This design was run with modified .lib files in place of the original ASAP7 PDK's. Gate delays, capacitances and power were changed (see the excerpt below), so these are not the results of the original ASAP7. The PDK's .lef, .gds and wire RC files are unchanged.

File: src/rtl/pipelined_addsub_pkg.sv
// Shared constants and elaboration helpers for the pipelined adder/subtractor.
// The stage count is derived from the operand and slice widths.
package pipelined_addsub_pkg;

  localparam logic OP_ADD = 1'b0;
  localparam logic OP_SUB = 1'b1;

  // Returns 0 when the geometry is illegal so the top can refuse to elaborate.
  function automatic int calc_stages(input int w, input int chunk);
    if (chunk < 1 || w < chunk || (w % chunk) != 0) return 0;
    return w / chunk;
  endfunction

endpackage

File: src/rtl/pipelined_addsub_n_adder_chunk.sv
// CHUNK-bit ripple-carry slice; also exposes the carry into its MSB so the
// top slice can form the signed-overflow flag.
module adder_chunk #(
  parameter int CHUNK = 8
) (
  input  logic [CHUNK-1:0] a,
  input  logic [CHUNK-1:0] b,
  input  logic             ci,
  output logic [CHUNK-1:0] s,
  output logic             co,
  output logic             c_msb_in
);

  logic [CHUNK:0] c;

  always_comb begin
    // NOTE: every variable gets a default before the loop so no path can infer a latch.
    c    = '0;
    s    = '0;
    c[0] = ci;
    // NOTE: blocking assignments here, so each bit sees the carry produced just below it.
    for (int i = 0; i < CHUNK; i++) begin
      s[i]   = a[i] ^ b[i] ^ c[i];
      c[i+1] = (a[i] & b[i]) | (c[i] & (a[i] ^ b[i]));
    end
  end

  assign co       = c[CHUNK];
  assign c_msb_in = c[CHUNK-1];

endmodule

File: src/rtl/pipelined_addsub_n.sv
// Pipelined W-bit adder/subtractor resolving one CHUNK-bit slice per stage,
// with a valid/ready handshake where every stage shifts together.
module pipelined_addsub_n
  import pipelined_addsub_pkg::*;
#(
  parameter int W     = 32,
  parameter int CHUNK = 8
) (
  input  logic         TClk,
  input  logic         TRst_n,
  input  logic         in_valid,
  output logic         in_ready,
  input  logic [W-1:0] ra,
  input  logic [W-1:0] rb,
  input  logic         cin,
  input  logic         sub,
  output logic         out_valid,
  input  logic         out_ready,
  output logic [W-1:0] Sum,
  output logic         Cout,
  output logic         Ovf,
  output logic         busy
);

  localparam int STAGES = calc_stages(W, CHUNK);
  localparam int NS     = (STAGES < 1) ? 1 : STAGES;

  if (STAGES == 0) begin : g_bad_params
    $error("pipelined_addsub_n: W must be a positive multiple of CHUNK");
  end

  logic          advance;
  logic [NS-1:0] stage_v;
  logic [W-1:0]  sum_q;
  logic          cout_q;
  logic          ovf_q;
  logic          out_v_q;

  // Stalls only when a finished result is waiting for the consumer.
  assign advance  = !out_v_q | out_ready;
  assign in_ready = advance;

  // Combinational part of each stage: stage k adds slice k of whatever is left
  // of the operands, using the carry registered by the stage before it.
  for (genvar k = 0; k < NS; k++) begin : g_stage
    localparam int REM = W - k * CHUNK;
    localparam int LOW = (k + 1) * CHUNK;

    logic [REM-1:0]   rem_a;
    logic [REM-1:0]   rem_b;
    logic [LOW-1:0]   s_full;
    logic [CHUNK-1:0] s_slice;
    logic             ci;
    logic             v_in;
    logic             co;
    logic             c_msb;

    if (k == 0) begin : g_head
      assign rem_a  = ra;
      assign rem_b  = rb ^ {W{sub == OP_SUB}};
      assign ci     = cin ^ (sub == OP_SUB);
      assign v_in   = in_valid;
      assign s_full = s_slice;
    end else begin : g_body
      assign rem_a  = g_fwd[k].a_q;
      assign rem_b  = g_fwd[k].b_q;
      assign ci     = g_fwd[k].c_q;
      assign v_in   = g_fwd[k].v_q;
      assign s_full = {s_slice, g_fwd[k].s_q};
    end

    adder_chunk #(.CHUNK(CHUNK)) u_chunk (
      .a        (rem_a[CHUNK-1:0]),
      .b        (rem_b[CHUNK-1:0]),
      .ci       (ci),
      .s        (s_slice),
      .co       (co),
      .c_msb_in (c_msb)
    );

    // Only the top slice's MSB carry says anything about signed overflow.
    if (k != NS - 1) begin : g_mid
      logic unused_c_msb;
      assign unused_c_msb = c_msb;
    end
  end

  // Inter-stage registers: unresolved upper operand bits, resolved lower sum
  // bits, the carry between slices and the transaction's valid bit.
  for (genvar j = 1; j < NS; j++) begin : g_fwd
    localparam int REM = W - j * CHUNK;

    logic [REM-1:0]       a_q;
    logic [REM-1:0]       b_q;
    logic [j*CHUNK-1:0]   s_q;
    logic                 c_q;
    logic                 v_q;

    always_ff @(posedge TClk or negedge TRst_n) begin
      // NOTE: data registers are reset along with valid, so nothing stale survives reset.
      // NOTE: non-blocking assignments so every stage samples its predecessor's old value.
      if (!TRst_n) begin
        a_q <= '0;
        b_q <= '0;
        s_q <= '0;
        c_q <= 1'b0;
        v_q <= 1'b0;
      end else if (advance) begin
        a_q <= g_stage[j-1].rem_a[REM+CHUNK-1:CHUNK];
        b_q <= g_stage[j-1].rem_b[REM+CHUNK-1:CHUNK];
        s_q <= g_stage[j-1].s_full;
        c_q <= g_stage[j-1].co;
        v_q <= g_stage[j-1].v_in;
      end
    end

    assign stage_v[j-1] = v_q;
  end

  // Last stage register doubles as the output register.
  always_ff @(posedge TClk or negedge TRst_n) begin
    if (!TRst_n) begin
      sum_q   <= '0;
      cout_q  <= 1'b0;
      ovf_q   <= 1'b0;
      out_v_q <= 1'b0;
    end else if (advance) begin
      sum_q   <= g_stage[NS-1].s_full;
      cout_q  <= g_stage[NS-1].co;
      ovf_q   <= g_stage[NS-1].co ^ g_stage[NS-1].c_msb;
      out_v_q <= g_stage[NS-1].v_in;
    end
  end

  assign stage_v[NS-1] = out_v_q;
  assign busy          = |stage_v;
  assign out_valid     = out_v_q;
  assign Sum           = sum_q;
  assign Cout          = cout_q;
  assign Ovf           = ovf_q;

endmodule

File: config.mk
export PLATFORM = asap7
export DESIGN_NAME = pipelined_addsub_n
export DESIGN_NICKNAME = d
export VERILOG_FILES = /design/src/rtl/pipelined_addsub_pkg.sv /design/src/rtl/pipelined_addsub_n_adder_chunk.sv /design/src/rtl/pipelined_addsub_n.sv
export SDC_FILE = /design/constraint.sdc
export NUM_CORES = 1
export LEC_CHECK = 0
export ABC_AREA = 1
export BC_NLDM_LIB_FILES = /design/modified/asap7sc7p5t_AO_RVT_FF_nldm_211120.lib /design/modified/asap7sc7p5t_INVBUF_RVT_FF_nldm_220122.lib /design/modified/asap7sc7p5t_OA_RVT_FF_nldm_211120.lib /design/modified/asap7sc7p5t_SIMPLE_RVT_FF_nldm_211120.lib /design/modified/asap7sc7p5t_SEQ_RVT_FF_nldm_220123.lib
export BUFFER_PORTS_ARGS = -buffer_cell BUFx4_ASAP7_75t_R
export CORE_MARGIN = 1
export CORE_UTILIZATION = 25
export CORNER = BC
export CTS_BUF_LIST = BUFx4_ASAP7_75t_R
export DETAILED_ROUTE_END_ITERATION = 10
export PLACE_DENSITY_LB_ADDON = 0.15
export SLEW_MARGIN = 10
export SYNTH_ARGS = -nofsm -noshare
export SYNTH_HDL_FRONTEND = slang
export SYNTH_SLANG_ARGS = --single-unit
export TNS_END_PERCENT = 50
File: constraint.sdc
# times in ps, capacitances in fF
create_clock -name TClk -period 610 [get_ports TClk]
set_clock_uncertainty 20 [all_clocks]
set_input_delay 61 -clock TClk [delete_from_list [all_inputs] [get_ports TClk]]
set_output_delay 61 -clock TClk [all_outputs]
set_load 5 [all_outputs]
File: asap7_excerpts/config.mk
# Excerpt of asap7/config.mk
# A value set with ?= is a default, which the design's own settings replace.
export DONT_USE_CELLS          = *x1p*_ASAP7* *xp*_ASAP7*
export DONT_USE_CELLS          += SDF* ICG*
export IO_PLACER_H             ?= M4
export IO_PLACER_V             ?= M5
export MIN_ROUTING_LAYER       ?= M2
export MIN_CLK_ROUTING_LAYER   ?= M4
export MAX_ROUTING_LAYER       ?= M7
File: asap7_excerpts/tech.lef
# Excerpt of asap7/lef/asap7_tech_1x_201209.lef
LAYER M1
  TYPE ROUTING ;
  DIRECTION VERTICAL ;
  PITCH 0.036 ;
  WIDTH 0.018 ;
END M1
LAYER M2
  TYPE ROUTING ;
  DIRECTION HORIZONTAL ;
  WIDTH 0.018 ;
  PITCH 0.045 0.036 ;
END M2
LAYER M3
  TYPE ROUTING ;
  DIRECTION VERTICAL ;
  PITCH 0.036 ;
  WIDTH 0.018 ;
END M3
LAYER M4
  TYPE ROUTING ;
  DIRECTION HORIZONTAL ;
  PITCH 0.048 ;
  WIDTH 0.024 ;
END M4
LAYER M5
  TYPE ROUTING ;
  DIRECTION VERTICAL ;
  PITCH 0.048 ;
  WIDTH 0.024 ;
END M5
LAYER M6
  TYPE ROUTING ;
  DIRECTION HORIZONTAL ;
  PITCH 0.064 ;
  WIDTH 0.032 ;
END M6
LAYER M7
  TYPE ROUTING ;
  DIRECTION VERTICAL ;
  PITCH 0.064 ;
  WIDTH 0.032 ;
  TYPE ROUTING ;
  DIRECTION VERTICAL ;
END M7
# Excerpt of asap7/lef/asap7sc7p5t_28_R_1x_220121a.lef
SITE asap7sc7p5t
  CLASS CORE ;
  SIZE 0.054 BY 0.270 ;
END asap7sc7p5t
File: asap7_excerpts/setRC.tcl
# Excerpt of asap7/setRC.tcl
# Resistance in kohm and capacitance in fF, per um of wire. Final timing uses extracted values instead.
set_layer_rc -layer M2 -resistance 4.62311E-02 -capacitance 1.84542E-01
set_layer_rc -layer M3 -resistance 3.63251E-02 -capacitance 1.53955E-01
set_layer_rc -layer M4 -resistance 2.03083E-02 -capacitance 1.89434E-01
set_layer_rc -layer M5 -resistance 1.93005E-02 -capacitance 1.71593E-01
set_layer_rc -layer M6 -resistance 1.18619E-02 -capacitance 1.76146E-01
set_layer_rc -layer M7 -resistance 1.25311E-02 -capacitance 1.47030E-01
set_wire_rc -signal -resistance 3.23151E-02 -capacitance 1.73323E-01
set_wire_rc -clock -resistance 5.13971E-02 -capacitance 1.44549E-01
File: asap7_excerpts/modified/cells.lib
/* modified .lib: these are not the original PDK's values */
/* An excerpt, not the whole library; the values are the modified ones that the flow read. It holds,
   for a selection of cell families, the type with the most total area after synthesis (run 1). Some
   cells of the worst setup path after synthesis (run 1) are included. Some of that path's arcs have
   their delay table, with only the index points near the path's slews and loads. Of an arc's
   conditions, only those that set its delay on the path are kept. The other tables are samples, cut
   to their first index points. Units and nominal conditions, the same in each file, are given once.
   Everything else is left out. */
/* /design/modified/asap7sc7p5t_INVBUF_RVT_FF_nldm_220122.lib (modified) */
library (asap7sc7p5t_INVBUF_RVT_FF_nldm_211120) {
  delay_model : table_lookup;
  capacitive_load_unit (1,ff);
  leakage_power_unit : "1pW";
  time_unit : "1ps";
  voltage_unit : "1V";
  nom_voltage : 0.77;
  lu_table_template (delay_template_7x7_x1) {
    variable_1 : input_net_transition;
    variable_2 : total_output_net_capacitance;
  }
  power_lut_template (power_template_7x7_x1) {
    variable_1 : input_transition_time;
    variable_2 : total_output_net_capacitance;
  }
  cell (BUFx2_ASAP7_75t_R) {
    area : 0.0729;
    leakage_power () {
      value : 157.431;
    }
    pin (Y) {
      direction : output;
      function : "A";
      timing () {
        related_pin : "A";
        timing_sense : positive_unate;
        timing_type : combinational;
        cell_rise (delay_template_7x7_x1) {
          index_1 ("5, 10");
          index_2 ("2.88, 5.76");
          values ( \
            "10.7535, 13.6653", \
            "11.8441, 14.7577" \
          );
        }
      }
    }
    pin (A) {
      direction : input;
      capacitance : 0.386618;
      rise_capacitance : 0.386618;
      fall_capacitance : 0.386393;
    }
  }
  cell (INVx1_ASAP7_75t_R) {
    area : 0.04374;
    leakage_power () {
      value : 59.0353;
    }
    pin (Y) {
      direction : output;
      function : "!A";
      timing () {
        related_pin : "A";
        timing_sense : negative_unate;
        timing_type : combinational;
        cell_fall (delay_template_7x7_x1) {
          index_1 ("20, 40");
          index_2 ("0.72, 1.44, 2.88");
          values ( \
            "6.10195, 8.33136, 11.7743", \
            "7.66784, 10.6737, 15.3293" \
          );
        }
      }
      internal_power () {
        related_pin : "A";
        rise_power (power_template_7x7_x1) {
          index_1 ("5, 10");
          index_2 ("0.72, 1.44");
          values ( \
            "0.252905, 0.260468", \
            "0.243504, 0.248056" \
          );
        }
      }
    }
    pin (A) {
      direction : input;
      capacitance : 0.676879;
      rise_capacitance : 0.676841;
      fall_capacitance : 0.676879;
    }
  }
}
/* /design/modified/asap7sc7p5t_OA_RVT_FF_nldm_211120.lib (modified) */
library (asap7sc7p5t_OA_RVT_FF_nldm_211120) {
  lu_table_template (delay_template_7x7_x1) {
    variable_1 : input_net_transition;
    variable_2 : total_output_net_capacitance;
  }
  power_lut_template (power_template_7x7_x1) {
    variable_1 : input_transition_time;
    variable_2 : total_output_net_capacitance;
  }
  cell (OAI21x1_ASAP7_75t_R) {
    area : 0.11664;
    leakage_power () {
      value : 230.768;
    }
    pin (Y) {
      direction : output;
      function : "(!A1 * !A2) + (!B)";
      timing () {
        related_pin : "B";
        timing_sense : negative_unate;
        timing_type : combinational;
        when : "(!A1 * A2)";
        cell_fall (delay_template_7x7_x1) {
          index_1 ("20, 40, 80");
          index_2 ("0.72, 1.44");
          values ( \
            "7.15576, 8.68679", \
            "8.95785, 10.9567", \
            "11.2449, 13.742" \
          );
        }
      }
      internal_power () {
        related_pin : "B";
        when : "(!A1 * A2)";
        rise_power (power_template_7x7_x1) {
          index_1 ("5, 10, 20");
          index_2 ("0.72, 1.44");
          values ( \
            "0.511097, 0.52098", \
            "0.499257, 0.505221", \
            "0.499399, 0.503924" \
          );
        }
      }
    }
    pin (A1) {
      direction : input;
      capacitance : 0.842663;
      rise_capacitance : 0.842663;
      fall_capacitance : 0.832946;
    }
    pin (A2) {
      direction : input;
      capacitance : 0.733666;
      rise_capacitance : 0.732775;
      fall_capacitance : 0.733666;
    }
    pin (B) {
      direction : input;
      capacitance : 0.937645;
      rise_capacitance : 0.937224;
      fall_capacitance : 0.937645;
    }
  }
}
/* /design/modified/asap7sc7p5t_SIMPLE_RVT_FF_nldm_211120.lib (modified) */
library (asap7sc7p5t_SIMPLE_RVT_FF_nldm_250407) {
  lu_table_template (delay_template_7x7) {
    variable_1 : input_net_transition;
    variable_2 : total_output_net_capacitance;
  }
  cell (FAx1_ASAP7_75t_R) {
    area : 0.20412;
    cell_leakage_power : 260.32;
    leakage_power () {
      value : 260.32;
    }
    pin (CON) {
      direction : output;
      function : "(!A * !B) + (!A * !CI) + (!B * !CI)";
      timing () {
        related_pin : "CI";
        timing_sense : negative_unate;
        timing_type : combinational;
        when : "(!A * B)";
        cell_rise (delay_template_7x7) {
          index_1 ("10, 20, 40");
          index_2 ("0.72, 1.44, 2.88");
          values ( \
            "15.9432, 20.124, 28.2834", \
            "19.2406, 23.4027, 31.5706", \
            "24.6502, 29.7113, 38.365" \
          );
        }
      }
    }
    pin (SN) {
      direction : output;
      function : "(A * B * !CI) + (A * !B * CI) + (!A * B * CI) + (!A * !B * !CI)";
    }
    pin (A) {
      direction : input;
      capacitance : 1.90025;
      rise_capacitance : 1.90025;
      fall_capacitance : 1.8985;
    }
    pin (B) {
      direction : input;
      capacitance : 2.08504;
      rise_capacitance : 2.082;
      fall_capacitance : 2.08504;
    }
    pin (CI) {
      direction : input;
      capacitance : 1.5357;
      rise_capacitance : 1.53361;
      fall_capacitance : 1.5357;
    }
  }
  cell (NAND2x1_ASAP7_75t_R) {
    area : 0.08748;
    cell_leakage_power : 118.297;
    leakage_power () {
      value : 118.297;
    }
    pin (Y) {
      direction : output;
      function : "(!A) + (!B)";
      timing () {
        related_pin : "A";
        timing_sense : negative_unate;
        timing_type : combinational;
        cell_rise (delay_template_7x7) {
          index_1 ("5, 10, 20");
          index_2 ("0.72, 1.44, 2.88");
          values ( \
            "10.159, 12.7819, 17.8806", \
            "12.3061, 14.9447, 20.0781", \
            "16.1055, 19.2451, 24.5808" \
          );
        }
      }
    }
    pin (A) {
      direction : input;
      capacitance : 1.06819;
      rise_capacitance : 1.06819;
      fall_capacitance : 1.03486;
    }
    pin (B) {
      direction : input;
      capacitance : 1.06974;
      rise_capacitance : 1.06815;
      fall_capacitance : 1.06974;
    }
  }
  cell (NOR2x1_ASAP7_75t_R) {
    area : 0.08748;
    cell_leakage_power : 96.7918;
    leakage_power () {
      value : 96.7918;
    }
    pin (Y) {
      direction : output;
      function : "(!A * !B)";
      timing () {
        related_pin : "A";
        timing_sense : negative_unate;
        timing_type : combinational;
        cell_rise (delay_template_7x7) {
          index_1 ("5, 10, 20");
          index_2 ("0.72, 1.44");
          values ( \
            "5.21697, 6.66946", \
            "6.15405, 7.6529", \
            "7.36131, 9.14835" \
          );
        }
      }
    }
    pin (A) {
      direction : input;
      capacitance : 1.07855;
      rise_capacitance : 1.04222;
      fall_capacitance : 1.07855;
    }
    pin (B) {
      direction : input;
      capacitance : 1.09315;
      rise_capacitance : 1.09315;
      fall_capacitance : 1.09121;
    }
  }
  cell (TIEHIx1_ASAP7_75t_R) {
    area : 0.04374;
    cell_leakage_power : 1.06376;
    leakage_power () {
      value : 1.06376;
    }
    pin (H) {
      direction : output;
      function : "1";
    }
  }
  cell (XOR2x2_ASAP7_75t_R) {
    area : 0.16038;
    cell_leakage_power : 227.117;
    leakage_power () {
      value : 227.117;
    }
    pin (Y) {
      direction : output;
      function : "(A * !B) + (!A * B)";
      timing () {
        related_pin : "A";
        timing_sense : non_unate;
        timing_type : combinational;
        cell_fall (delay_template_7x7) {
          index_1 ("10, 20, 40");
          index_2 ("1.44, 2.88");
          values ( \
            "23.5301, 26.5176", \
            "27.226, 30.1977", \
            "33.4786, 36.542" \
          );
        }
      }
    }
    pin (A) {
      direction : input;
      capacitance : 0.946035;
      rise_capacitance : 0.872783;
      fall_capacitance : 0.946035;
    }
    pin (B) {
      direction : input;
      capacitance : 1.02765;
      rise_capacitance : 1.02765;
      fall_capacitance : 1.02144;
    }
  }
}
/* /design/modified/asap7sc7p5t_SEQ_RVT_FF_nldm_220123.lib (modified) */
library (asap7sc7p5t_SEQ_RVT_FF_nldm_220123) {
  lu_table_template (delay_template_7x7) {
    variable_1 : input_net_transition;
    variable_2 : total_output_net_capacitance;
  }
  power_lut_template (passive_power_template_7x1) {
    variable_1 : input_transition_time;
  }
  cell (DFFASRHQNx1_ASAP7_75t_R) {
    area : 0.37908;
    leakage_power () {
      value : 440.45;
    }
    pin (QN) {
      direction : output;
      function : "IQN";
      timing () {
        related_pin : "CLK";
        timing_sense : non_unate;
        timing_type : rising_edge;
        cell_rise (delay_template_7x7) {
          index_1 ("5, 10");
          index_2 ("0.72, 1.44");
          values ( \
            "46.5493, 50.9995", \
            "48.4583, 52.9213" \
          );
        }
      }
    }
    pin (CLK) {
      direction : input;
      capacitance : 0.457868;
      rise_capacitance : 0.457868;
      fall_capacitance : 0.457692;
      internal_power () {
        when : "(!D * !RESETN * !SETN * !QN)";
        rise_power (passive_power_template_7x1) {
          index_1 ("5, 10");
          values ( \
            "0.458265, 0.451634" \
          );
        }
      }
    }
    pin (D) {
      direction : input;
      capacitance : 0.56732;
      rise_capacitance : 0.56732;
      fall_capacitance : 0.564665;
    }
    pin (RESETN) {
      direction : input;
      capacitance : 0.730647;
      rise_capacitance : 0.730647;
      fall_capacitance : 0.728276;
    }
    pin (SETN) {
      direction : input;
      capacitance : 1.05966;
      rise_capacitance : 1.05752;
      fall_capacitance : 1.05966;
    }
    ff (IQN,IQNN) {
      clear : "!SETN";
      clocked_on : "CLK";
      next_state : "!D";
      preset : "!RESETN";
    }
  }
}
Results with the modified .lib:
-- Word level (Yosys, flattened, before mapping)
Index checks and enable logic that the tools add are counted.
- register bits after elaboration: 185
- output and inout bits: 37
- logic and storage cells: 185
- input port bits: 70
- reductions and logical operators: 2
- bitwise logic cells: 164
- operators by type and width (cell ; number):
    $xor A1 B1 Y1 ; 66
    $and A1 B1 Y1 ; 64
    $or A1 B1 Y1 ; 33
    $xor A32 B32 Y32 ; 1
    $reduce_or A4 Y1 ; 1
    $logic_not A1 Y1 ; 1

-- Logic depth before layout (Yosys ltp)
Gate-level depths: netlist (run 1).
- depth after elaboration: 18
- gate-level depth with buffers: 20
- gate-level depth less buffers: 20

-- Hierarchy
A second synthesis (run 1) with hierarchy kept.
- cell total of the unflattened synthesis: 1044
- area total of the unflattened synthesis: 149.839 um^2
- by module, submodules not included (module ; area each (um^2) ; cells each ; instances ; seq. area each (um^2)):
    pipelined_addsub_n ; 138.641 ; 948 ; 1 ; 70.130
    adder_chunk ; 2.799 ; 24 ; 4 ; 0.000

-- Worst setup path before layout (run 1)
No wires, ideal clock.
- path type: input to register
- start: input sub
- end: register g_fwd[1].s_q[7]
- buffers on the path: 2
- stages: 19
- setup slack: 212.3 ps
- data arrival time: 358.8 ps
- setup time: 18.9 ps
- required time: 571.1 ps
- cell sequence: BUFx2 -> BUFx3 -> XOR2x2 -> FAx1 -> INVx1 -> FAx1 -> INVx1 -> FAx1 -> INVx1 -> FAx1 -> INVx1 -> FAx1 -> INVx1 -> FAx1 -> INVx1 -> FAx1 -> FAx1 -> OAI21x1 -> OAI21x1
- longest elaborated chain between the ends: 17
- elaborated cells between the ends (all ways): 32
- those cells by class: bitwise: 32
- ends and longest elaborated chain (element ; RTL line ; source):
    start, declared ; pipelined_addsub_n.sv:16 ; input logic sub,
    $xor A32 B32 Y32 ; pipelined_addsub_n.sv:60 ; assign rem_b = rb ^ {W{sub == OP_SUB}};
    $xor A1 B1 Y1 ; pipelined_addsub_n_adder_chunk.sv:24 ; c[i+1] = (a[i] & b[i]) | (c[i] & (a[i] ^ b[i]));
    $and A1 B1 Y1 ; pipelined_addsub_n_adder_chunk.sv:24 ;
    $or A1 B1 Y1 ; pipelined_addsub_n_adder_chunk.sv:24 ;
    $and A1 B1 Y1 ; pipelined_addsub_n_adder_chunk.sv:24 ;
    $or A1 B1 Y1 ; pipelined_addsub_n_adder_chunk.sv:24 ;
    $and A1 B1 Y1 ; pipelined_addsub_n_adder_chunk.sv:24 ;
    $or A1 B1 Y1 ; pipelined_addsub_n_adder_chunk.sv:24 ;
    [2 not listed] ; n/a ;
    $and A1 B1 Y1 ; pipelined_addsub_n_adder_chunk.sv:24 ;
    $or A1 B1 Y1 ; pipelined_addsub_n_adder_chunk.sv:24 ;
    $and A1 B1 Y1 ; pipelined_addsub_n_adder_chunk.sv:24 ;
    $or A1 B1 Y1 ; pipelined_addsub_n_adder_chunk.sv:24 ;
    $and A1 B1 Y1 ; pipelined_addsub_n_adder_chunk.sv:24 ;
    $or A1 B1 Y1 ; pipelined_addsub_n_adder_chunk.sv:24 ;
    $xor A1 B1 Y1 * ; pipelined_addsub_n_adder_chunk.sv:23 ; s[i] = a[i] ^ b[i] ^ c[i];
    named net g_stage[0].s_full[7] ; pipelined_addsub_n.sv:51 ; logic [LOW-1:0] s_full;
    end signal, assigned ; pipelined_addsub_n.sv:111 ; s_q <= g_stage[j-1].s_full;
    end, declared ; pipelined_addsub_n.sv:95 ; logic [j*CHUNK-1:0] s_q;
Mark *: on every way through the listed nets, which the timed path passes. The rest lies on a longest branch.
A chain may end at the register's enable or synchronous reset.

-- Worst setup path in the final report (run 1)
Same ends and word-level chain as after synthesis.

-- Cells and area after synthesis (run 1), for the excerpt's cell types
- cells by type (cell ; number ; area of all instances (um^2)):
    DFFASRHQNx1 ; 185 ; 70.130
    OAI21x1 ; 343 ; 40.008
    INVx1 ; 296 ; 12.947
    NOR2x1 ; 77 ; 6.736
    FAx1 ; 32 ; 6.532
    BUFx2 ; 52 ; 3.791
    XOR2x2 ; 8 ; 1.283
    NAND2x1 ; 2 ; 0.175
    TIEHIx1 ; 1 ; 0.044
    types not in the excerpt (6) ; 44 ; 6.036
    total ; 1040 ; 147.681

-- Worst setup path after synthesis (run 1), arc by arc
No wires, ideal clock.
- path type: input to register
- arrival at the input port: 61.0 ps
- arcs (cell ; timing arc ; transitions ; slew at the input (ps) ; output load (fF) ; arc delay (ps) ; arrival at the output (ps)):
    BUFx2 ; A->Y ; rise->rise ; 0.0 ; 5.31 ; 12.1 ; 73.1
    BUFx3 ; A->Y ; rise->rise ; 13.2 ; 9.41 ; 15.5 ; 88.7
    XOR2x2 ; A->Y ; rise->fall ; 15.5 ; 1.54 ; 25.8 ; 114.4
    FAx1 ; CI->CON ; fall->rise ; 10.2 ; 0.68 ; 15.8 ; 130.2
    INVx1 ; A->Y ; rise->fall ; 26.5 ; 2.09 ; 10.8 ; 141.0
    FAx1 ; B->CON ; fall->rise ; 13.3 ; 0.68 ; 18.3 ; 159.3
    INVx1 ; A->Y ; rise->fall ; 26.5 ; 1.54 ; 9.3 ; 168.6
    FAx1 ; CI->CON ; fall->rise ; 11.3 ; 0.68 ; 16.1 ; 184.7
    INVx1 ; A->Y ; rise->fall ; 26.7 ; 1.54 ; 9.4 ; 194.1
    FAx1 ; CI->CON ; fall->rise ; 11.4 ; 0.68 ; 16.1 ; 210.3
    INVx1 ; A->Y ; rise->fall ; 26.7 ; 2.09 ; 10.8 ; 221.1
    FAx1 ; B->CON ; fall->rise ; 13.4 ; 0.68 ; 18.3 ; 239.4
    INVx1 ; A->Y ; rise->fall ; 26.5 ; 2.09 ; 10.8 ; 250.2
    FAx1 ; B->CON ; fall->rise ; 13.3 ; 0.68 ; 18.3 ; 268.5
    INVx1 ; A->Y ; rise->fall ; 26.5 ; 2.09 ; 10.8 ; 279.3
    FAx1 ; B->CON ; fall->rise ; 13.3 ; 2.08 ; 26.3 ; 305.5
    FAx1 ; B->CON ; rise->fall ; 41.9 ; 0.94 ; 23.6 ; 329.2
    FAx1 ; CON->SN ; fall->rise ; 28.4 ; 0.94 ; 16.7 ; 345.8
    OAI21x1 ; B->Y ; rise->fall ; 32.8 ; 0.94 ; 8.9 ; 354.7
    OAI21x1 ; B->Y ; fall->rise ; 10.6 ; 0.57 ; 4.1 ; 358.8
- data arrival time: 358.8 ps
- required time: 571.1 ps
- setup slack: 212.3 ps

Results with the modified .lib:
==> results of run 1 <==
-- metrics by stage --
step                      setup WS (ps)  util (%)
final                               201      29.6
after global routing                184      29.6
after CTS                           205      29.6
after detailed placement            159      28.7
after global placement              160      28.7
after floorplan                     212         -
-- per-layer routing --
metal  global-route usage [%]  wire [microns]  vias up
M3                       10.0            1350      245
M1                          -               -     3436
M5                       1.43              78        0
M7                          0               0        -
M6                          0               0        0
M2                       13.7            1370     5232
M4                       2.14             148       68
-- what timing repair did --
item,4_1_cts,5_1_grt
hold buffers,25,1
endpoints found under the hold margin,25,15
setup buffers,0,0
-- power groups by stage --
stage / sequential (W) / combinational, W / clock, W
2_1_floorplan: 0.00113 / 0.000966 / 0
5_1_grt: 0.00115 / 0.00120 / 0.000302
3_5_place_dp: 0.00116 / 0.00113 / 0
4_1_cts: 0.00114 / 0.00113 / 0.000289
6_report: 0.00114 / 0.00112 / 0.000281
3_3_place_gp: 0.00116 / 0.00113 / 0
-- registers in the layout, summed over array words and instances (netlist names) --
name and cells:
Cout 1, Ovf 1, Sum 32, g_fwd.a_q 48, g_fwd.b_q 48, g_fwd.c_q 3
g_fwd.s_q 48, g_fwd.v_q 3, out_valid 1
-- path summary, 6_finish.rpt --
check / start / endpoint / slack (ps) / cells after the start
setup / recovery: sub / g_fwd[1].s_q[7] / 201 / 18
hold / removal: TRst_n / Sum[8] / 2 / 2
setup reg to reg: g_fwd[3].b_q[0] / Sum[31] / 248 / 19
hold reg to reg: g_fwd[3].s_q[13] / g_fwd[3].s_q[13] / 22 / 1
max in group asynchronous: TRst_n / g_fwd[1].a_q[15] / 476 / 3
min in group TClk: rb[23] / g_fwd[1].b_q[15] / 7 / 4
-- cells by family (layout without fill, tap and decap cells) --
| family | after synthesis | in the layout | share of synthesized area (%) |
|---|---|---|---|
| other | 1 | 185 | 0.0296 |
| buffers and inverters | 365 | 469 | 12.5 |
| adder cells (fa/ha/maj) | 32 | 32 | 4.42 |
| AO/OA/AOI/OAI | 343 | 343 | 27.1 |
| flip-flops | 185 | 185 | 47.5 |
| AND/OR/NAND/NOR | 105 | 105 | 7.49 |
| XOR/XNOR | 9 | 9 | 0.977 |
-- cells in the mapped netlist --
| cell | count |
|---|---|
| FAx1 | 32 |
| NOR3x1 | 25 |
| NOR2x2 | 1 |
| TIEHIx1 | 1 |
| INVx2 | 2 |
| NOR2x1 | 77 |
| BUFx4f | 10 |
| BUFx2 | 52 |
| OAI21x1 | 343 |
| BUFx3 | 5 |
| XNOR2x2 | 1 |
| XOR2x2 | 8 |
| DFFASRHQNx1 | 185 |
| INVx1 | 296 |
| NAND2x1 | 2 |
-- worst max-delay path, stage by stage --
cell	delay, ps
BUFx4	26
XOR2x2	42
FAx1	19
INVx1	11
FAx1	23
INVx1	11
FAx1	17
INVx1	10
FAx1	17
INVx1	11
FAx1	19
INVx1	11
FAx1	19
INVx1	11
FAx1	28
FAx1	42
OAI21x1	9
OAI21x1	5
-- area by class of cell --
type / count / share of cell area, %
Sequential cell: 185 / 40.6
Tap cell: 178 / 3.01
Inverter: 298 / 7.58
Clock buffer: 17 / 1.01
Tie cell: 185 / 4.69
Clock inverter: 15 / 0.904
Multi-Input combinational cell: 489 / 34.2
Timing Repair Buffer: 139 / 7.96
-- placed cells by master (no fill, tap or decap), types with 2 or more instances in the layout --
master	Yosys	final
BUFx2	52	26
BUFx3	5	3
BUFx4	0	123
BUFx6f	0	3
DFFASRHQNx1	185	185
FAx1	32	32
INVx1	296	298
INVx3	0	2
INVx4	0	5
INVx5	0	4
INVx6	0	2
NAND2x1	2	2
NOR2x1	77	77
NOR3x1	25	25
OAI21x1	343	343
TIEHIx1	1	185
XOR2x2	8	8
==> impl_results.md, run 1 <==
- Status: completed
- Initial DRC Count: 101
- Setup TNS: 0 ps
- Max Cap Viol: 0
- Root buf cell: BUFx4
- Sequential share of power: between 40% and 50%
- Crit path max fanout: 34
- Avg Cell Area, Syn: between 0.1 and 0.15 sq um
- Hpwl dp: between 1500 and 2000 microns
- Remaining Overflow, GRT: 0
- Total CTS buffers: 17
- Worst Setup Start Kind: input port
- Row Count: 89
- Most area-hungry cell type in the Yosys netlist: DFFASRHQNx1
- RSZ-0062 raised after global routing: false
- Routed via count: approximately 9000
- Diode count: 0
- Final setup viols: 0
- Leak: between 100 and 150 nW
- First-pass GRT wire length: slightly below 5000 microns
- Synth cell types: 15
- Total core area: 583 sq um
- IO Count: ~110
- Clock latency on the worst-skew pair: between 40 and 50 ps
- Clk network pwr share: between 10 and 15%
- Setup CP Type: in2reg
- Final nets: around 1400
- Cell Pwr Density: 14700 nW/um^2
- Post-CTS Resized: 0
- #FFs+latches synth: ~190
- Die width: roughly 26 microns
- Buffers on Ports: 106
- Fin. max-slew vios: 0
- Die area: around 700 sq um
- Final period util: 67.0%
- Final WL: between 2000 and 3000 microns
- Sw frac: between 30 and 40%
- Synth top area share: 47.5%
- WL/cell: roughly 2.0 microns
- Tot GR Track Use: 5.53%
- Die height: roughly 26 microns
- Internal power: ~0.0016 W
- H-tree depth: 4
- FILL cells: about 2800
- Pin count of the biggest net entering global routing: about 130
- Post-synthesis sequential area ratio: between 40% and 50%
- Effective utilization at floorplan: 25.3%
- Post-route ant nets: 0
- DR vias/cell: approximately 6.0
- GPL Wtd Cong: a little over 0.5
- Multi-input logic area: roughly 59 sq um
- Placed insts: between 1000 and 1500
- Hold Slack: 2.22 ps
- Share of layout cells above drive strength 1: ~14%
- Clock transition at path regs: roughly 15 ps
- Net Sw Power: 0.000924 W
- Logic gate share of total power: roughly 44%
- Max clock buf depth: 2
- Tot Pwr: roughly 0.0025 W
- Ys Warns: 1
- Rel. slew slack: slightly below 40%
- Worst Tran Pin Value: between 150 and 200 ps
- DRC viols: 0
- Cells after synthesis: ~1000
- Worst path required time: about 600 ps
- CTS sink cnt: about 190
- Fmax: about 2400 MHz
- Post-route insts no fill: between 1500 and 2000
- HP Class: in2async
- Register Area: 70.1 sq um
- Number of global-route vias before repair: approximately 8800
- Final min period: 409 ps
- Final Hold Fails: 0
- Leading post-synthesis cells by cell area: DFFASRHQNx1 47%, OAI21x1 27%, INVx1 8.8%
- CTS tree: built
- Final Instance Area: between 150 and 200 sq um
- Worst Setup End Kind: flop
- Area growth from synthesis to layout: 16.9%
- Crit path arrival time: between 400 and 500 ps
- Peak VDD IR: 4.57 mV
- TritonRoute pass-1 iters: 4
- Netlist Area Pre-Place: between 100 and 150 sq um
- Placed cell area: ~170 sq um
Power figures use the tool's default switching activity.
==> inputs of run 2 (changes only) <==
- ABC_AREA: 1 -> 0
- clock period: 610 -> 355 ps (I/O delays scaled with it)
Results with the modified .lib:
==> impl_results.md, run 2 <==
- Cells after synthesis: between 800 and 900
- Netlist Area Pre-Place: between 100 and 150 sq um
- Cell family contributing the most delay on the critical path: adder cells
- DRC viols: 0
- Worst path required time: ~360 ps
- Hpwl dp: between 1500 and 2000 microns
- Diode count: 0
- Avg Cell Area, Syn: 0.154 sq um
- TritonRoute pass-1 iters: 4
- DR vias/cell: 6.06
- Synth cell types: 18
- Post-synthesis sequential area ratio: roughly half
- Max clock buf depth: 2
- Leak: between 150 and 200 nW
- Crit path arrival time: roughly 350 ps
- Placed insts: about 1200
- XOR/XNOR Fraction of Synth Area: 3.97%
- Fraction of registers with async set/reset: between 90% and 100%
- Initial DRC Count: 241
- Crit-path slowest cell: DFFASRHQNx1
- Share of layout cells above drive strength 1: roughly 38%
- CTS sink cnt: 185
- Fmax: about 2900 MHz
- Max incr delay on CP: about 50 ps
- Worst Setup Start Kind: flop
- Final Util: roughly 30%
- Rel. slew slack: 47.2%
- WL/cell: 2.03 microns
- Cell Pwr Density: roughly 27000 nW/um^2
- Adder-Cell Fraction of Synth Area: under 10%
- Pin count of the biggest net entering global routing: ~130
- Die area: between 600 and 700 sq um
- Root buf cell: BUFx4
- Final nets: about 1300
- First-pass GRT wire length: ~4400 microns
- Compound-Gate Fraction of Synth Area: a little over a quarter
- Main synth FF type: DFFASRHQNx1
- Worst Setup End Kind: flop
- Routed via count: roughly 8300
- Ys Warns: 1
- RSZ-0062 raised after global routing: true
- Post-CTS Resized: 0
- Buffers on Ports: 106
- Pre-CTS setup slack: -13.8 ps
- Most area-hungry cell type in the Yosys netlist: DFFASRHQNx1
- Remaining Overflow, GRT: 0
- Final min period: about 350 ps
- CP Cell Sequence: INVx1 -> FAx1 -> INVx1 -> FAx1 -> INVx1 -> FAx1 -> INVx1 -> FAx1 -> INVx1 -> FAx1 -> INVx1 -> FAx1 -> INVx1 -> FAx1 -> INVx1 -> FAx1 -> XNOR2x2 -> OAI21x1
- Regs by FF count: g_fwd.a_q x48, g_fwd.b_q x48, g_fwd.s_q x48
- Final Hold Fails: 0
- Die width: approximately 25 microns
- #FFs+latches synth: ~190
- IO Count: between 100 and 150
- CP Buf/Inv Count: 8
- Final setup viols: 0
- Total core area: 543 sq um
- Leading post-synthesis cells by cell area: DFFASRHQNx1 51%, OA21x2 12%, OAI21x1 7.8%
- Peak VDD IR: roughly 5.0 mV
- Simple-gate share of the synthesized area: under 10%
- Status: completed
- Final period util: 98.8%
- Final WL: approximately 2800 microns
- Setup CP Type: reg2reg
- Post-route ant nets: 0
- H-tree depth: 4
- Most frequent cells in the layout: 185 x DFFASRHQNx1, 185 x TIEHIx1, 159 x OA21x2
- CTS tree: built
- Row Count: 86
- Largest family of logic cells by synthesized area: compound AO/OA/AOI/OAI gates
- Fin. max-slew vios: 0
- Post-route insts no fill: about 1400
- Clock latency on the worst-skew pair: 39 ps
- Tot GR Track Use: about 5.4%
- Synth top area share: slightly above 50%
- Number of global-route vias before repair: 7785
- Most frequent cell after synthesis: DFFASRHQNx1
- HP Class: in2reg
- Final worst slack: approximately 4.2 ps
- GPL Wtd Cong: 0.518
- Max Cap Viol: 0
- Area growth from synthesis to layout: 19.4%
- FILL cells: ~2600
- Die height: 25.4 microns
- Crit path max fanout: 2
- Commonest cells in the netlist: 185 x DFFASRHQNx1, 159 x OA21x2, 133 x INVx1
- Clock transition at path regs: ~16 ps
- Effective utilization at floorplan: between 20% and 30%
- Worst Tran Pin Value: around 170 ps
- Total CTS buffers: 17
run 2: routing by layer:
metal | GRT usage (%) | wire length (microns) | up-vias
M7 | 0 | 0 | -
M5 | 1.69 | 88 | 2
M3 | 9.49 | 1240 | 217
M1 | - | - | 3131
M4 | 1.47 | 119 | 79
M2 | 14.1 | 1330 | 4892
M6 | 0 | 0 | 0
run 2: worst paths after layout:
path | startpoint | end | slack [ps] | cells after the start
worst max-delay path | g_fwd[3].b_q[0] | Ovf | 4 | 18
worst min-delay path | ra[14] | g_fwd[1].a_q[6] | 4 | 4
worst max register to register | g_fwd[3].b_q[0] | Ovf | 4 | 18
min in group asynchronous | TRst_n | g_fwd[2].s_q[0] | 5 | 4
worst min register to register | g_fwd[1].b_q[14] | g_fwd[2].b_q[6] | 25 | 2
max in group asynchronous | TRst_n | g_fwd[1].a_q[17] | 233 | 5
run 2: final cells by class:
class	count	area (sq um)	area share, %
clock buffer	18	1.84	1.12
tap	172	5.02	3.06
inverter	134	5.88	3.58
clock inverter	14	1.34	0.818
timing repair buffer	228	20.2	12.3
tie	185	8.09	4.94
multi-input combinational	437	51.4	31.4
sequential	185	70.1	42.8
run 2: logic make-up (layout without fill, tap and decap cells):
| family | after synthesis | in the layout |
|---|---|---|
| adders and majority gates | 32 | 32 |
| buffers and inverters | 266 | 394 |
| DFF | 185 | 185 |
| and+or+nand+nor | 28 | 28 |
| xor gates and xnor gates | 34 | 34 |
| other | 1 | 185 |
| AOI/OAI and AO/OA | 343 | 343 |
run 2: worst register-to-register path, stage by stage, from the launching register on:
cell and delay [ps]:
DFFASRHQNx1 50, INVx1 10, FAx1 19, INVx1 10, FAx1 17, INVx1 10
FAx1 17, INVx1 10, FAx1 17, INVx1 10, FAx1 17, INVx1 10
FAx1 17, INVx1 10, FAx1 20, INVx1 10, FAx1 22, XNOR2x2 33
OAI21x1 6
run 2: power by group:
part	leakage (nW)	total [W]	internal (W)	switching [W]
Clock	4.37	0.000481	0.000193	0.000287
Sequential	51.5	0.00196	0.00178	0.000185
Combinational	98.7	0.00192	0.00107	0.000851
run 2: per-stage QoR:
stage | TNS (ps) | hold WS (ps) | cell area (sq um) | total power, W
after CTS | -1.10 | 0.0693 | 163 | 0.00439
final | 0 | 4.31 | 164 | 0.00436
after global placement | -10.1 | 27.7 | 153 | 0.00389
after global routing | -31.5 | 0.232 | 164 | 0.00453
after detailed placement | -13.8 | 28.2 | 153 | 0.00389
after floorplan | -1.35 | -5.80 | 146 | 0.00374
run 2: repair_timing:
action / in CTS / in global routing
endpoints found under the hold margin: 121 / 3
setup buffers: 0 / 3
hold buffers: 103 / 3
endpoints found under the setup margin: 1 / 4
==> inputs of run 3 (changes only) <==
--- a/config.mk
+++ b/config.mk
@@ -12,6 +12,6 @@
 export CORE_UTILIZATION = 25
 export CORNER = BC
-export CTS_BUF_LIST = BUFx4_ASAP7_75t_R
 export DETAILED_ROUTE_END_ITERATION = 10
+export MAX_ROUTING_LAYER = M5
 export PLACE_DENSITY_LB_ADDON = 0.15
 export SLEW_MARGIN = 10
--- a/constraint.sdc
+++ b/constraint.sdc
@@ -4,3 +4,3 @@
 set_input_delay 35.5 -clock TClk [delete_from_list [all_inputs] [get_ports TClk]]
 set_output_delay 35.5 -clock TClk [all_outputs]
-set_load 5 [all_outputs]
+set_load 2 [all_outputs]
Results with the modified .lib:
==> impl_results.md, run 3 (synthesis results as in run 2) <==
- Final worst slack: 4.62 ps
- Crit-path slowest cell: DFFASRHQNx1
- Fmax: 2850 MHz
- WL/cell: 2.08 microns
- Initial DRC Count: 137
- Failing checks: negative hold slack
- Row Count: 86
- Reg2reg start: g_fwd[3].b_q[0]
- Post-route ant nets: 0
- M3 WL post-DR: between 1000 and 1500 microns
- Total CTS buffers: 17
- First-pass GRT wire length: roughly 4400 microns
- Final Instance Area: between 150 and 200 sq um
- Crit path from: g_fwd[3].b_q[0]
- Max Cap Viol: 0
- Root buf cell: BUFx8
- Peak VDD IR: between 6 and 7 mV
- CP Cell Sequence: INVx1 -> FAx1 -> INVx1 -> FAx1 -> INVx1 -> FAx1 -> INVx1 -> FAx1 -> INVx1 -> FAx1 -> INVx1 -> FAx1 -> INVx1 -> FAx1 -> INVx1 -> FAx1 -> XNOR2x2 -> OAI21x1
- Remaining Overflow, GRT: 0
- Number of global-route vias before repair: 7770
- Final nets: 1237
- Routed via count: around 8000
- Final Hold Fails: 8
- Tot GR Track Use: under 10%
- Final setup viols: 0
- RSZ-0062 raised after global routing: true
- DR vias/cell: approximately 6.1
- Hold Slack: -3.06 ps
- Max clock buf depth: 2
- Effective utilization at floorplan: about a quarter
- Rel. slew slack: ~6.5%
- Final WL: between 2000 and 3000 microns
- WL M2: 1340 microns
- FILL cells: about 2600
- Hpwl dp: between 1500 and 2000 microns
- Regs by FF count: g_fwd.a_q x48, g_fwd.b_q x48, g_fwd.s_q x48
- Final min period: 350 ps
- Final period util: a little under 100%
- IO Count: about 110
- Max incr delay on CP: around 48 ps
- Placed insts: roughly 1200
- Area growth from synthesis to layout: 20.1%
- Total core area: 543 sq um
- H-tree depth: 4
- Clock latency on the worst-skew pair: about 37 ps
- HP Class: in2async
- CTS tree: built
- DRC viols: 0
- Pin count of the biggest net entering global routing: between 100 and 150
- Crit path max fanout: 2
- Worst Setup Start Kind: flop
- Placed cell area: around 150 sq um
- Buffers on Ports: roughly 110
- Die height: approximately 25 microns
- Share of layout cells above drive strength 1: 35.0%
- Most frequent cells in the layout: 185 x DFFASRHQNx1, 185 x TIEHIx1, 159 x OA21x2
- Worst Setup End Kind: flop
- Leak: around 160 nW
- Fin. max-slew vios: 0
- Diode count: 0
- Post-route insts no fill: 1320
- CTS sink cnt: roughly 190
- Worst path required time: ~350 ps
- Crit path arrival time: ~350 ps
- Die width: approximately 25 microns
- Clock transition at path regs: 8 ps
- GPL Wtd Cong: around 0.55
- Cell Pwr Density: slightly below 30000 nW/um^2
- Pre-CTS setup slack: -12.5 ps
- Die area: between 600 and 700 sq um
- Setup CP Type: reg2reg
- TritonRoute pass-1 iters: 2
- Status: finished with violations
- Worst Tran Pin Value: around 300 ps
- WL M4: ~110 microns
-- run 3: final timing paths --
path,slack (ps),end,cells after the start
max,5,Ovf,18
min,-3,g_fwd[1].b_q[2],3
max reg2reg,5,Ovf,18
min reg2reg,25,g_fwd[2].a_q[4],2
max in group asynchronous,230,Sum[23],3
min in group TClk,3,g_fwd[1].a_q[12],3
-- run 3: worst max-delay path, delay by kind of cell (launching register included) --
| family | cells | cell delay (ps) |
|---|---|---|
| xor+xnor | 1 | 33 |
| compound gates | 1 | 6 |
| buf+inv | 8 | 79 |
| flops | 1 | 48 |
| fa+ha+maj | 8 | 144 |
-- run 3: per-stage QoR --
| step | total power, W | utilization (%) | hold slack [ps] | setup TNS [ps] |
|---|---|---|---|---|
| 6_report | 0.00485 | 30.4 | -3.06 | 0 |
| 5_1_grt | 0.00502 | 30.4 | 0.736 | -37.3 |
| 4_1_cts | 0.00490 | 30.4 | 0.0708 | 0 |
| 3_5_place_dp | 0.00381 | 28.1 | 28.1 | -12.5 |
| 3_3_place_gp | 0.00380 | 28.1 | 27.7 | -11.1 |
| 2_1_floorplan | 0.00365 | - | -5.80 | -1.35 |
-- run 3: final cells by class --
type | count | area, sq um | share of cell area, %
clock buffer | 26 | 7.73 | 4.68
clock inverter | 6 | 0.525 | 0.318
inverter | 134 | 5.88 | 3.56
multi-input combinational | 437 | 51.4 | 31.2
sequential | 185 | 70.1 | 42.5
tap | 172 | 5.02 | 3.04
tie | 185 | 8.09 | 4.90
timing repair buffer | 175 | 16.2 | 9.84
-- run 3: report_power, final --
part           internal (W)  switching (W)  leakage, nW  total, W
sequential          0.00179       0.000183         51.5   0.00198
combinational       0.00104       0.000765         94.3   0.00181
clock              0.000773       0.000298         14.8   0.00107
-- run 3: timing repair --
| item | CTS | global route |
|---|---|---|
| hold buffers | 54 | 0 |
| endpoints found under the hold margin | 78 | 0 |
| endpoints found under the setup margin | 0 | 4 |
| resized for setup | 0 | 0 |
| setup buffers | 0 | 1 |
-- run 3: routing by layer --
metal / vias up / GRT usage [%] / part of all wire (%)
M1: 3024 / - / -
M2: 4766 / 14.2 / 49
M3: 241 / 9.35 / 44
M4: 74 / 1.11 / 3.8
M5: 0 / 1.97 / 3.6
M6: 0 / - / 0
M7: - / - / 0
